==> config.mk <==
export PLATFORM = asap7
export DESIGN_NAME = at86rf215_iq_deframer_flat
export DESIGN_NICKNAME = d
export VERILOG_FILES = /design/src/rtl/at86rf215_iq_deframer_if.sv /design/src/rtl/at86rf215_iq_deframer.sv /design/src/flat_wrapper.sv
export SDC_FILE = /design/constraint.sdc
export NUM_CORES = 1
export LEC_CHECK = 0
export BUFFER_PORTS_ARGS = -buffer_cell BUFx2_ASAP7_75t_R
export CAP_MARGIN = 20
export CORE_ASPECT_RATIO = 0.75
export CORE_MARGIN = 2.5
export CORE_UTILIZATION = 50
export CORNER = WC
export CTS_CLUSTER_DIAMETER = 5
export DETAILED_ROUTE_END_ITERATION = 6
export PLACE_DENSITY = 0.81
export SETUP_SLACK_MARGIN = 2.0
export SLEW_MARGIN = 20
export SYNTH_ARGS = -nofsm -noshare
export SYNTH_HDL_FRONTEND = slang
export SYNTH_SLANG_ARGS = --single-unit
==> constraint.sdc <==
# times in ps, capacitances in fF
create_clock -name clk -period 597 [get_ports clk]
set_input_delay 119.4 -clock clk [delete_from_list [all_inputs] [get_ports clk]]
set_output_delay 119.4 -clock clk [all_outputs]
set_load 2 [all_outputs]
==> src/rtl/at86rf215_iq_deframer_if.sv <==
// rtl/at86rf215_iq_deframer_if.sv - bit-pair input and framed I/Q word output bundle
// master drives the LVDS bit pairs and enable; slave is the deframer.
interface at86rf215_iq_deframer_if #(
  parameter int ERR_W = 16
);
  logic             enable;
  logic             rx_bit_rise;
  logic             rx_bit_fall;
  logic [31:0]      iq_word_out;
  logic             word_valid_out;
  logic [12:0]      i_data;
  logic [12:0]      q_data;
  logic             locked;
  logic [ERR_W-1:0] sync_err_cnt;

  modport master (
    output enable, rx_bit_rise, rx_bit_fall,
    input  iq_word_out, word_valid_out, i_data, q_data, locked, sync_err_cnt
  );

  modport slave (
    input  enable, rx_bit_rise, rx_bit_fall,
    output iq_word_out, word_valid_out, i_data, q_data, locked, sync_err_cnt
  );
endinterface

==> src/rtl/at86rf215_iq_deframer.sv <==
// rtl/at86rf215_iq_deframer.sv - AT86RF215 LVDS I/Q bitstream word framer
// Hunts for I_SYNC/Q_SYNC at either bit parity, qualifies lock, emits one word per 16 clk.
module at86rf215_iq_deframer #(
  parameter int LOCK_COUNT = 3,
  parameter int MISS_LIMIT = 2,
  parameter int ERR_W      = 16
) (
  input logic                    clk,
  input logic                    reset,
  at86rf215_iq_deframer_if.slave bus
);

  typedef enum logic [1:0] {HUNT, CONFIRM, LOCKED} state_t;

  localparam logic [3:0] LOCK_N = 4'(LOCK_COUNT);
  localparam logic [3:0] MISS_N = 4'(MISS_LIMIT);

  state_t           state;
  logic [32:0]      sr;
  logic [3:0]       phase;
  logic [3:0]       match_cnt;
  logic [3:0]       miss_cnt;
  logic             align_b;
  logic [31:0]      iq_word;
  logic             word_valid;
  logic             locked_q;
  logic [ERR_W-1:0] err_cnt;

  logic [31:0] cand_a;
  logic [31:0] cand_b;
  logic [31:0] cand_sel;
  logic        match_a;
  logic        match_b;
  logic        match_sel;
  logic        boundary;

  function automatic logic is_sync(input logic [31:0] c);
    return (c[31:30] == 2'b10) && (c[15:14] == 2'b01);
  endfunction

  // A: word ends on a fall bit; B: word ends on a rise bit (one bit older).
  assign cand_a    = sr[31:0];
  assign cand_b    = sr[32:1];
  assign cand_sel  = align_b ? cand_b : cand_a;
  assign match_a   = is_sync(cand_a);
  assign match_b   = is_sync(cand_b);
  assign match_sel = is_sync(cand_sel);
  assign boundary  = (phase == 4'd15);

  always_ff @(posedge clk or posedge reset) begin
    if (reset) begin
      state      <= HUNT;
      sr         <= '0;
      phase      <= '0;
      match_cnt  <= '0;
      miss_cnt   <= '0;
      align_b    <= 1'b0;
      iq_word    <= '0;
      word_valid <= 1'b0;
      locked_q   <= 1'b0;
      err_cnt    <= '0;
    end else begin
      sr         <= {sr[30:0], bus.rx_bit_rise, bus.rx_bit_fall};
      word_valid <= 1'b0;
      phase      <= phase + 4'd1;
      if (!bus.enable) begin
        state     <= HUNT;
        phase     <= '0;
        match_cnt <= '0;
        miss_cnt  <= '0;
        locked_q  <= 1'b0;
      end else begin
        case (state)
          HUNT: begin
            if (match_a || match_b) begin
              align_b   <= !match_a;
              phase     <= '0;
              match_cnt <= 4'd1;
              miss_cnt  <= '0;
              if (LOCK_N == 4'd1) begin
                state      <= LOCKED;
                locked_q   <= 1'b1;
                word_valid <= 1'b1;
                iq_word    <= match_a ? cand_a : cand_b;
              end else begin
                state <= CONFIRM;
              end
            end
          end
          CONFIRM: begin
            if (boundary) begin
              if (match_sel) begin
                if (match_cnt + 4'd1 == LOCK_N) begin
                  state      <= LOCKED;
                  locked_q   <= 1'b1;
                  word_valid <= 1'b1;
                  iq_word    <= cand_sel;
                  miss_cnt   <= '0;
                end else begin
                  match_cnt <= match_cnt + 4'd1;
                end
              end else begin
                state     <= HUNT;
                match_cnt <= '0;
              end
            end
          end
          LOCKED: begin
            if (boundary) begin
              if (match_sel) begin
                word_valid <= 1'b1;
                iq_word    <= cand_sel;
                miss_cnt   <= '0;
              end else begin
                if (err_cnt != '1) err_cnt <= err_cnt + ERR_W'(1);
                if (miss_cnt + 4'd1 == MISS_N) begin
                  state     <= HUNT;
                  locked_q  <= 1'b0;
                  miss_cnt  <= '0;
                  match_cnt <= '0;
                end else begin
                  miss_cnt <= miss_cnt + 4'd1;
                end
              end
            end
          end
          default: state <= HUNT;
        endcase
      end
    end
  end

  assign bus.iq_word_out    = iq_word;
  assign bus.word_valid_out = word_valid;
  assign bus.i_data         = iq_word[29:17];
  assign bus.q_data         = iq_word[13:1];
  assign bus.locked         = locked_q;
  assign bus.sync_err_cnt   = err_cnt;

endmodule

==> src/flat_wrapper.sv <==
// flat-port wrapper written by rule: the top's interface ports become plain ports
module at86rf215_iq_deframer_flat 
#(
  parameter int LOCK_COUNT = 3,
  parameter int MISS_LIMIT = 2,
  parameter int ERR_W      = 16
)
  (clk, reset, bus_enable, bus_rx_bit_rise, bus_rx_bit_fall, bus_iq_word_out, bus_word_valid_out, bus_i_data, bus_q_data, bus_locked, bus_sync_err_cnt);
  at86rf215_iq_deframer_if #(.ERR_W(ERR_W)) bus_i ();
  input logic clk;
  input logic reset;
  input wire logic [$bits(bus_i.enable)-1:0] bus_enable;
  input wire logic [$bits(bus_i.rx_bit_rise)-1:0] bus_rx_bit_rise;
  input wire logic [$bits(bus_i.rx_bit_fall)-1:0] bus_rx_bit_fall;
  output wire logic [$bits(bus_i.iq_word_out)-1:0] bus_iq_word_out;
  output wire logic [$bits(bus_i.word_valid_out)-1:0] bus_word_valid_out;
  output wire logic [$bits(bus_i.i_data)-1:0] bus_i_data;
  output wire logic [$bits(bus_i.q_data)-1:0] bus_q_data;
  output wire logic [$bits(bus_i.locked)-1:0] bus_locked;
  output wire logic [$bits(bus_i.sync_err_cnt)-1:0] bus_sync_err_cnt;
  assign bus_i.enable = bus_enable;
  assign bus_i.rx_bit_rise = bus_rx_bit_rise;
  assign bus_i.rx_bit_fall = bus_rx_bit_fall;
  assign bus_iq_word_out = bus_i.iq_word_out;
  assign bus_word_valid_out = bus_i.word_valid_out;
  assign bus_i_data = bus_i.i_data;
  assign bus_q_data = bus_i.q_data;
  assign bus_locked = bus_i.locked;
  assign bus_sync_err_cnt = bus_i.sync_err_cnt;
  at86rf215_iq_deframer #(.LOCK_COUNT(LOCK_COUNT), .MISS_LIMIT(MISS_LIMIT), .ERR_W(ERR_W)) u_core (.clk(clk), .reset(reset), .bus(bus_i));
endmodule
==> results.md, run 1 <==
* Clock power frac at 0.266
* Cell Pwr Density at 4015 nW/um^2
* DRT Wirelength at 1301 microns
* Cts hold-fix bufs at 0
* Via count at 4380
* Slew headroom at 0.2524
* CTS-repair resized insts at 0
* Row cnt at 36
* Share of layout cells above drive strength 1 at 0.2787
* Reg-to-reg startpoint: u_core.bus.sync_err_cnt[1]$_DFFE_PP0P_
* Cell internal pwr at 198.2 uW
* Reg clk slew, reported paths at 42 ps
* Worst-path cell chain: OR5x1 > OR4x1 > OR4x1 > OR4x1 > XNOR2x1
* H-Tree Depth at 3
* Synth unique cells at 36
* Least-Margin Pin Slew at 239.2 ps
* CP Class: flop to flop
* CP arrival at 594 ps
* Total chip power at 316.1 uW
* Hold Startpoint: bus_rx_bit_rise
* Depth of the worst hold-timing path at 1
* Number of buffers added for setup after CTS at 0
* Clock Latency Late Sink at 96 ps
* Drt drc at 0
* Leakage at around 0.78 uW
* R2R depth at 5
* Pins over their slew limit at 0
* Reg2Reg Setup Slack at 68 ps
* I/O pins at 81
* Period utilization at 0.8855
* Post-route ant nets at 0
* WL/cell at 1.908 microns
* Vias in the first global route at ~4000
* Crit path capture type: flop
* Final TNS setup at 0 ps
* Reg-to-reg critical path endpoint: u_core.bus.sync_err_cnt[11]$_DFFE_PP0P_
* RSZ-0062 raised after global routing: false
* Top cell type by total area after synthesis: DFFASRHQNx1
* Largest net degree at the start of global routing at 69
* Hold EP: u_core.sr[1]$_DFF_PP0_
* Worst Setup Start Kind: flop
* Clock Tree Buf Depth at 2
* Post-synthesis sequential area ratio at 0.5519
* YS warnings at 1
* HP Class: input port to flop
* Tmin final at 528.7 ps
* HPWL after detailed placement at between 900 and 1000 microns
* Hold Vio Cnt, Final at 0
* Die Y at approximately 15 microns
* Post-Syn Area at 67.32 sq um
* Worst path max stage delay at 129 ps
* Max Cap Viol at 0
* Diode count at 0
* Starting Density at 0.5192
* VDD IR max at ~1300 uV
* Area Overhead vs Synth at 16.98%
* DRT M2 WL at 423 microns
* IO buf count at 80
* Status: complete, no violations
* Post-synthesis sequential element count at 98
* CTS tree: built
* Final nets at 611
* Initial DRC Count at ~160
* CTS sink count at between 90 and 100
* Die W at 18.40 microns
* M3 WL post-DR at 664 microns
* Sw Share at 0.3707
* Gate power share at 0.289
* Critical Path RT at 662 ps
* Global-route wire length before repair at roughly 2100 microns
* Average size of a mapped cell at 0.1479 sq um
* GRT Total Usage at 0.05692
* Post-Syn Instances at 455
* Crit Path Max Fanout at 7
* Share of the synthesized area in the top cell type at 0.5519
* CTS root buf: BUFx4
* Drt first pass iters at 3
* CP most frequent cell: OR4x1
* Vias per inst at roughly 6.4
* Endpoints failing setup at 0
* Seq pwr share at 0.445
* Slowest stage cell, crit path: DFFASRHQNx1
* Sw Pwr at 117.2 uW
* DIE AREA at about 280 sq um
* Routed wl M4 at 173 microns
* Clk_skew at 6.924 ps
* Core area at 129.6 sq um
* Overflow after GRT at 0
* Synth area leaders: DFFASRHQNx1, INVx1, OA211x2
* Clock buffers created by TritonCTS at 9
* Max Fclk at 1.892 GHz
* Routability Congestion at 0.5462
flip-flops by register name, summed over array words and instances, names as in the netlist:
signal                     cells
u_core.align_b                 1
u_core.phase                   4
u_core.state                   2
u_core.miss_cnt                4
u_core.bus.word_valid_out      1
u_core.sr                     33
u_core.match_cnt               4
u_core.bus.locked              1
u_core.bus.sync_err_cnt       16
u_core.bus.iq_word_out        32
synthesized netlist by cell type:
cell type and instances:
BUFx2 38, OR4x1 12, AND3x1 6, AND4x1 2, INVx1 101, NAND2x1 34
AO32x1 1, DFFASRHQNx1 98, OR5x2 1, NOR3x1 2, OR4x2 2, AOI21x1 1
AO22x1 2, INVx2 1, AOI22x1 1, TIEHIx1 1, OAI21x1 11, AO31x2 1
NOR2x1 9, OR3x1 17, AOI211x1 1, OAI22x1 2, XNOR2x1 5, BUFx3 1
BUFx6f 4, NAND3x1 1, NAND3x2 1, XNOR2x2 7, OA21x2 7, AND5x1 2
OR5x1 1, AO21x1 35, OR2x2 2, OA211x2 32, XOR2x2 1, AND2x2 12
critical path: cells and delay by family (launching register included):
family / cells / cell delay [ps]
simple gates: 4 / 347
xor+xnor: 1 / 22
flops: 1 / 129
cells in the final DEF (no fill, tap or decap), types with 3 or more instances in the layout:
| cell | netlist | layout |
|---|---|---|
| XNOR2x2 | 7 | 7 |
| NAND2x1 | 34 | 34 |
| OR4x1 | 12 | 12 |
| INVx1 | 101 | 99 |
| TIEHIx1 | 1 | 98 |
| AND3x1 | 6 | 6 |
| OA21x2 | 7 | 7 |
| NOR2x1 | 9 | 9 |
| AND2x2 | 12 | 12 |
| BUFx3 | 1 | 3 |
| OR3x1 | 17 | 17 |
| OA211x2 | 32 | 32 |
| BUFx4 | 0 | 9 |
| BUFx2 | 38 | 82 |
| AO21x1 | 35 | 35 |
| XNOR2x1 | 5 | 5 |
| DFFASRHQNx1 | 98 | 98 |
| OAI21x1 | 11 | 11 |
layer usage:
| metal | vias to the layer above | part of all wire | track usage |
|---|---|---|---|
| M5 | 0 | 0.030 | 0.01176 |
| M3 | 289 | 0.51 | 0.1162 |
| M4 | 60 | 0.13 | 0.03295 |
| M2 | 2407 | 0.33 | 0.1165 |
| M1 | 1624 | - | - |
| M7 | - | 0 | 0 |
| M6 | 0 | 0 | 0 |
final cells by class:
| type | count | area [sq um] |
|---|---|---|
| Fill cell | 669 | 50.90 |
| Sequential cell | 98 | 37.15 |
| Multi-Input combinational cell | 211 | 22.21 |
| Timing Repair Buffer | 86 | 6.809 |
| Inverter | 102 | 4.549 |
| Tie cell | 98 | 4.287 |
| Tap cell | 72 | 2.100 |
| Clock buffer | 12 | 1.371 |
| Clock inverter | 3 | 0.2770 |
logic make-up after synthesis:
| group | synth area share |
|---|---|
| XOR/XNOR | 0.03206 |
| buffers and inverters | 0.1176 |
| flip-flops | 0.5519 |
| AND/OR/NAND/NOR | 0.1473 |
| AO/OA/AOI/OAI | 0.1505 |
| other | 0.0006498 |
how the worst max path moves through the flow:
stage	start	to	slack, ps
floorplan	reset	u_core.align_b$_DFFE_PP0P_	19
CTS	u_core.bus.sync_err_cnt[1]$_DFFE_PP0P_	u_core.bus.sync_err_cnt[11]$_DFFE_PP0P_	73
global route	u_core.state[0]$_DFFE_PP0P_	u_core.bus.sync_err_cnt[2]$_DFFE_PP0P_	58
global placement	bus_enable	u_core.bus.sync_err_cnt[14]$_DFFE_PP0P_	72
detailed placement	bus_enable	u_core.bus.sync_err_cnt[2]$_DFFE_PP0P_	62
finish	u_core.bus.sync_err_cnt[1]$_DFFE_PP0P_	u_core.bus.sync_err_cnt[11]$_DFFE_PP0P_	68
per-stage QoR:
step,cell area (sq um),setup WS [ps],hold slack [ps],instances,utilization
final,78.75,68.34,18.09,682,0.6074
after global placement,76.46,71.69,70.12,665,0.5897
after global routing,78.75,57.77,9.968,682,0.6074
after CTS,78.11,73.17,15.56,680,0.6025
after detailed placement,76.46,61.70,71.97,665,0.5897
after floorplan,71.56,18.81,69.69,552,-
power by group through the flow:
stage	logic (uW)	clock network, uW	registers, uW
6_report	91.5	84.1	141
5_1_grt	97.1	89.7	142
4_1_cts	90.4	85.0	140
3_5_place_dp	89.9	0	144
3_3_place_gp	88.7	0	143
2_1_floorplan	79.3	0	140
No activity file was read; power rests on OpenSTA's default activity.
==> run 2, diff against run 1 <==
==> constraint.sdc (replaced) <==
# times in ps, capacitances in fF
create_clock -name clk -period 556 [get_ports clk]
set_input_delay 111.2 -clock clk [delete_from_list [all_inputs] [get_ports clk]]
set_output_delay 111.2 -clock clk [all_outputs]
set_load 2 [all_outputs]
==> run 2 against run 1 <==
Via count grew 1.6%. Register-to-register slack lost 25 ps. Clock skew grew 0.46 ps. Sequential power grew 4%. Non-clock buffer count grew 5. Sequential cell count is the same. Die area is the same. Sequential share of layout area shrank 0.32 points. Final cell count grew 0.73%. First-iteration DRC count shrank 10%. Highest routed layer unchanged.
==> results.md, run 2 (synthesized netlist as in run 1, its figures left out) <==
* Via count at 4450
* Post-route ant nets at 0
* M3 WL post-DR at approximately 630 microns
* Routed wl M4 at between 150 and 200 microns
* Drt drc at 0
* Clock Tree Buf Depth at 2
* Gate power share at 0.308
* Crit path capture type: flop
* Seq pwr share at 0.432
* Dpl ws at between 40 and 50 ps
* Reg clk slew, reported paths at 45 ps
* I/O pins at 81
* Clk_skew at 7.385 ps
* H-Tree Depth at 3
* Initial DRC Count at 140
* DRT M2 WL at 440 microns
* Status: complete, no violations
* CTS-repair resized insts at 0
* Cell internal pwr at 210.6 uW
* Share of layout cells above drive strength 1 at 0.2846
* Clock power frac at 0.260
* Placed instance area at around 77 sq um
* Hold Vio Cnt, Final at 0
* Global-route wire length before repair at about 2100 microns
* Worst Setup Start Kind: flop
* Leakage at a little under 0.8 uW
* Critical Path RT at 623 ps
* Overflow after GRT at 0
* IO buf count at 80
* Commonest non-fill, non-tap cell in the layout: INVx1
* Vias per inst at 6.477
* Final TNS setup at 0 ps
* CTS root buf: BUFx4
* Clock buffers created by TritonCTS at 9
* Die W at 18.40 microns
* Tmin final at 512.6 ps
* Drt first pass iters at 4
* Cts hold-fix bufs at 0
* Diode count at 0
* Endpoints failing setup at 0
* CTS sink count at just under 100
* Clock Latency Late Sink at between 90 and 100 ps
* Final WS setup at 43.45 ps
* Vias in the first global route at ~4000
* Die Y at 15.05 microns
* Most frequent cells in the layout: INVx1, DFFASRHQNx1, TIEHIx1
* Starting Density at 0.5192
* Max Cap Viol at 0
* Sw Pwr at 128.5 uW
* Final nets at 616
* Max FFs per register at 33
* Max Fclk at about 2 GHz
* Core area at roughly 130 sq um
* GRT Total Usage at 0.05637
* Slew headroom at 0.2082
* DRT Wirelength at 1276 microns
* Design area at 79.29 sq um
* HP Class: input port to flop
* Sw Share at 0.3781
* CP arrival at ~580 ps
* Routability Congestion at 0.5408
* Number of buffers added for setup after CTS at 0
* WL/cell at 1.857 microns
* Pins over their slew limit at 0
* HPWL after detailed placement at 962.7 microns
* Least-Margin Pin Slew at about 250 ps
* Area Overhead vs Synth at 17.78%
* Worst Hold Slack at between 7 and 8 ps
* Reg with most FFs: u_core.sr
* Largest net degree at the start of global routing at 66
* RSZ-0062 raised after global routing: false
* Row cnt at 36
* Cell Pwr Density at 4287 nW/um^2
* VDD IR max at 1790 uV
* DIE AREA at roughly 280 sq um
* CP Class: flop to flop
* Crit Path Max Fanout at 8
* Period utilization at 0.9219
* CTS tree: built
-- run 2: cell types whose count changed in the layout (fill, tap and decap cells not counted), sizes merged --
| cell | previous run | this run |
|---|---|---|
| CKINVDC | 0 | 1 |
| INV | 105 | 106 |
| BUF | 98 | 101 |
-- run 2: power by group through the flow --
stage                     sequential, uW  combinational (uW)  clock [uW]
after floorplan                      150                85.2           0
after global placement               150                 102           0
after detailed placement             151                 103           0
after CTS                            147                 104        89.2
after global routing                 148                 111        94.1
final                                147                 105        88.2
-- run 2: worst max-delay path, cell delays in order, from the launching register on --
cell and delay, ps:
DFFASRHQNx1 119, OR4x1 79, OA211x2 57, AO31x2 41
OR3x1 79, OR3x1 62, XNOR2x2 46
-- run 2: per-layer routing --
| layer | track usage | share of wire | vias up |
|---|---|---|---|
| M1 | - | - | 1633 |
| M2 | 0.1202 | 0.34 | 2463 |
| M3 | 0.1105 | 0.49 | 299 |
| M4 | 0.03323 | 0.14 | 55 |
| M5 | 0.01162 | 0.026 | 0 |
| M6 | 0 | 0 | 0 |
| M7 | 0 | 0 | - |
-- run 2: area by class of cell --
cell class                 count  area (sq um)
fill                         650         50.36
tie                           98         4.287
timing repair buffer          91         7.217
clock buffer                  10         1.123
inverter                     102         4.549
sequential                    98         37.15
multi-input combinational    211         22.21
tap                           72         2.100
clock inverter                 5        0.6561
-- run 2: final timing paths --
path                                      startpoint                                     end  slack (ps)  cells after the start
setup / recovery           u_core.phase[1]$_DFF_PP0_  u_core.bus.sync_err_cnt[2]$_DFFE_PP0P_          43                      6
hold / removal                       bus_rx_bit_rise                  u_core.sr[1]$_DFF_PP0_           7                      1
setup reg to reg           u_core.phase[1]$_DFF_PP0_  u_core.bus.sync_err_cnt[2]$_DFFE_PP0P_          43                      6
hold reg to reg               u_core.sr[0]$_DFF_PP0_                  u_core.sr[2]$_DFF_PP0_          72                      1
max in group asynchronous                      reset                 u_core.sr[19]$_DFF_PP0_         424                      4
min in group asynchronous                      reset  u_core.bus.iq_word_out[13]$_DFFE_PP0P_          17                      2
-- run 2: per-stage QoR --
stage               utilization  cells  power, uW
detailed placement       0.5929    670      253.9
finish                   0.6116    687      339.9
floorplan                     -    552      235.2
CTS                      0.6066    685      339.8
global placement         0.5929    670      251.6
global route             0.6116    687      353.1
==> run 3, diff against run 2 <==
--- a/config.mk
+++ b/config.mk
@@ -7,7 +7,6 @@
 export LEC_CHECK = 0
 export BUFFER_PORTS_ARGS = -buffer_cell BUFx2_ASAP7_75t_R
 export CAP_MARGIN = 20
-export CORE_ASPECT_RATIO = 0.75
 export CORE_MARGIN = 2.5
 export CORE_UTILIZATION = 50
 export CORNER = WC
==> run 3 against run 2 <==
Global-route usage is 0.088 points higher. Critical path depth stayed put. Utilization is 0.89 points lower. Setup slack worse by 2.4 ps. Via count hardly changed. Critical endpoint is now u_core.bus.sync_err_cnt[11]$_DFFE_PP0P_.
==> results.md, run 3 (synthesized netlist as in run 1, its figures left out) <==
* Leakage at 0.7739 uW
* Multi-input logic area at 22.21 sq um
* Sw Share at 0.3663
* CP most frequent cell: OR4x1
* Slew headroom at 0.1930
* Clock power frac at 0.266
* Commonest non-fill, non-tap cell in the layout: INVx1
* Reg clk slew, reported paths at 40 ps
* Most frequent cells in the layout: INVx1, DFFASRHQNx1, TIEHIx1
* DRT M2 WL at 460 microns
* CP arrival at 580 ps
* Hold Vio Cnt, Final at 0
* CTS tree: built
* CTS sink count at 98
* Worst Hold Slack at 10.79 ps
* Clock Tree Buf Depth at 2
* Final Non-Filler Cells at 699
* Final nets at 615
* Worst-path cell chain: OR4x1 > OA211x2 > AO31x2 > OR4x1 > OR4x1 > XNOR2x1
* Drt first pass iters at 4
* Period utilization at 0.9262
* Least-Margin Pin Slew at 258.2 ps
* Cell Pwr Density at 4318 nW/um^2
* Tmin final at 515.0 ps
* Crit path capture type: flop
* CTS-repair resized insts at 0
* Max Cap Viol at 0
* Diode count at 0
* Final core utilization at 0.6027
* Final TNS setup at 0 ps
* Row cnt at 42
* Largest net degree at the start of global routing at 59
* M3 WL post-DR at 630 microns
* CP top delay family: simple AND/OR/NAND/NOR gates
* Routed wl M4 at 156 microns
* HP Class: input port to flop
* Status: complete, no violations
* DIE AREA at 275.7 sq um
* Worst path max stage delay at 119 ps
* Crit Path Max Fanout at 7
* Cell internal pwr at 215.3 uW
* HPWL after detailed placement at between 900 and 1000 microns
* Clock buffers created by TritonCTS at 9
* Starting Density at 0.5137
* DRT Wirelength at 1283 microns
* Reg with most FFs: u_core.sr
* Endpoints failing setup at 0
* Clk_skew at roughly 7.1 ps
* I/O pins at 81
* Pins over their slew limit at 0
* Vias per inst at approximately 6.4
* Core area at 131.0 sq um
* VDD IR max at around 1900 uV
* Post-route ant nets at 0
* RSZ-0062 raised after global routing: false
* WP depth at 6
* Depth of the worst hold-timing path at 1
* IO buf count at 80
* Dpl cells at 683
* Clock Latency Late Sink at 96 ps
* Cts hold-fix bufs at 0
* R2R depth at 6
* Gate power share at 0.303
* Slowest stage cell, crit path: DFFASRHQNx1
* Worst Path Buf+Inv at 0
* Sw Pwr at about 120 uW
* Critical Path RT at 621 ps
* GRT Total Usage at 0.05725
* Share of layout cells above drive strength 1 at 0.2846
* Number of buffers added for setup after CTS at 0
* H-Tree Depth at 3
* Max FFs per register at 33
* CTS root buf: BUFx4
* Die W at 16.60 microns
* CP Class: flop to flop
* Fill count at 667
* Via count at 4454
* Worst Setup Start Kind: flop
* Reg2Reg Setup Slack at 41 ps
* Seq pwr share at 0.431
* Global-route wire length before repair at between 2000 and 2500 microns
* Routability Congestion at between 0.5 and 0.6
* Final WS setup at a little over 40 ps
* Initial DRC Count at 161
* Overflow after GRT at 0
* Dpl ws at roughly 46 ps
* WL/cell at approximately 1.8 microns
* Area Overhead vs Synth at 17.33%
* Seq. cell area at about 37 sq um
* Die Y at 16.60 microns
* Drt drc at 0
* Vias in the first global route at 4084
* Max Fclk at approximately 1.9 GHz
==> run 3: cell types whose count changed in the layout (fill, tap and decap cells not counted) <==
cell / change
BUFx16f: -2
BUFx2: +4
BUFx3: -1
BUFx8: +1
CKINVDCx5p33: -1
INVx4: -1
INVx5: -1
INVx6: +1
==> run 3: layout make-up <==
type,instances,share of cell area
flip-flops and latches,98,0.4704
multi-input cells,211,0.2812
repair buffers,90,0.08399
inverters,102,0.05760
tie cells,98,0.05427
well taps,84,0.03101
clock buffers,13,0.01828
clock inverters,3,0.003323
==> run 3: per-layer routing <==
| layer | GRT usage | vias to the layer above |
|---|---|---|
| M1 | - | 1634 |
| M2 | 0.1211 | 2496 |
| M3 | 0.1127 | 271 |
| M4 | 0.03049 | 51 |
| M5 | 0.01533 | 2 |
| M6 | 0 | 0 |
| M7 | 0 | - |
==> run 3: worst paths after layout <==
check | from | to
worst min register to register | u_core.sr[0]$_DFF_PP0_ | u_core.sr[2]$_DFF_PP0_
worst min-delay path | bus_rx_bit_rise | u_core.sr[1]$_DFF_PP0_
worst max-delay path | u_core.phase[1]$_DFF_PP0_ | u_core.bus.sync_err_cnt[11]$_DFFE_PP0P_
worst max register to register | u_core.phase[1]$_DFF_PP0_ | u_core.bus.sync_err_cnt[11]$_DFFE_PP0P_
max in group asynchronous | reset | u_core.bus.iq_word_out[20]$_DFFE_PP0P_
min in group asynchronous | reset | u_core.bus.iq_word_out[31]$_DFFE_PP0P_
==> run 3: worst reg2reg max path: cells and delay by family, from the launching register on <==
kind            cells  stage delay (ps)
flops               1              119
simple gates        3              246
compound gates      2               98
xor+xnor            1               22
==> run 3: power groups by stage <==
| stage | combinational, uW | clock, uW | sequential [uW] |
|---|---|---|---|
| floorplan | 85.2 | 0 | 150 |
| global placement | 101 | 0 | 150 |
| detailed placement | 103 | 0 | 150 |
| CTS | 103 | 91.5 | 147 |
| global route | 110 | 97.3 | 148 |
| finish | 103 | 90.6 | 147 |
==> run 3: stage by stage <==
stage               cell area [sq um]  power [uW]
finish                          78.98       341.0
global route                    78.98       354.8
CTS                             78.98       341.6
detailed placement              77.27       253.4
global placement                77.27       250.8
floorplan                       71.57       235.2
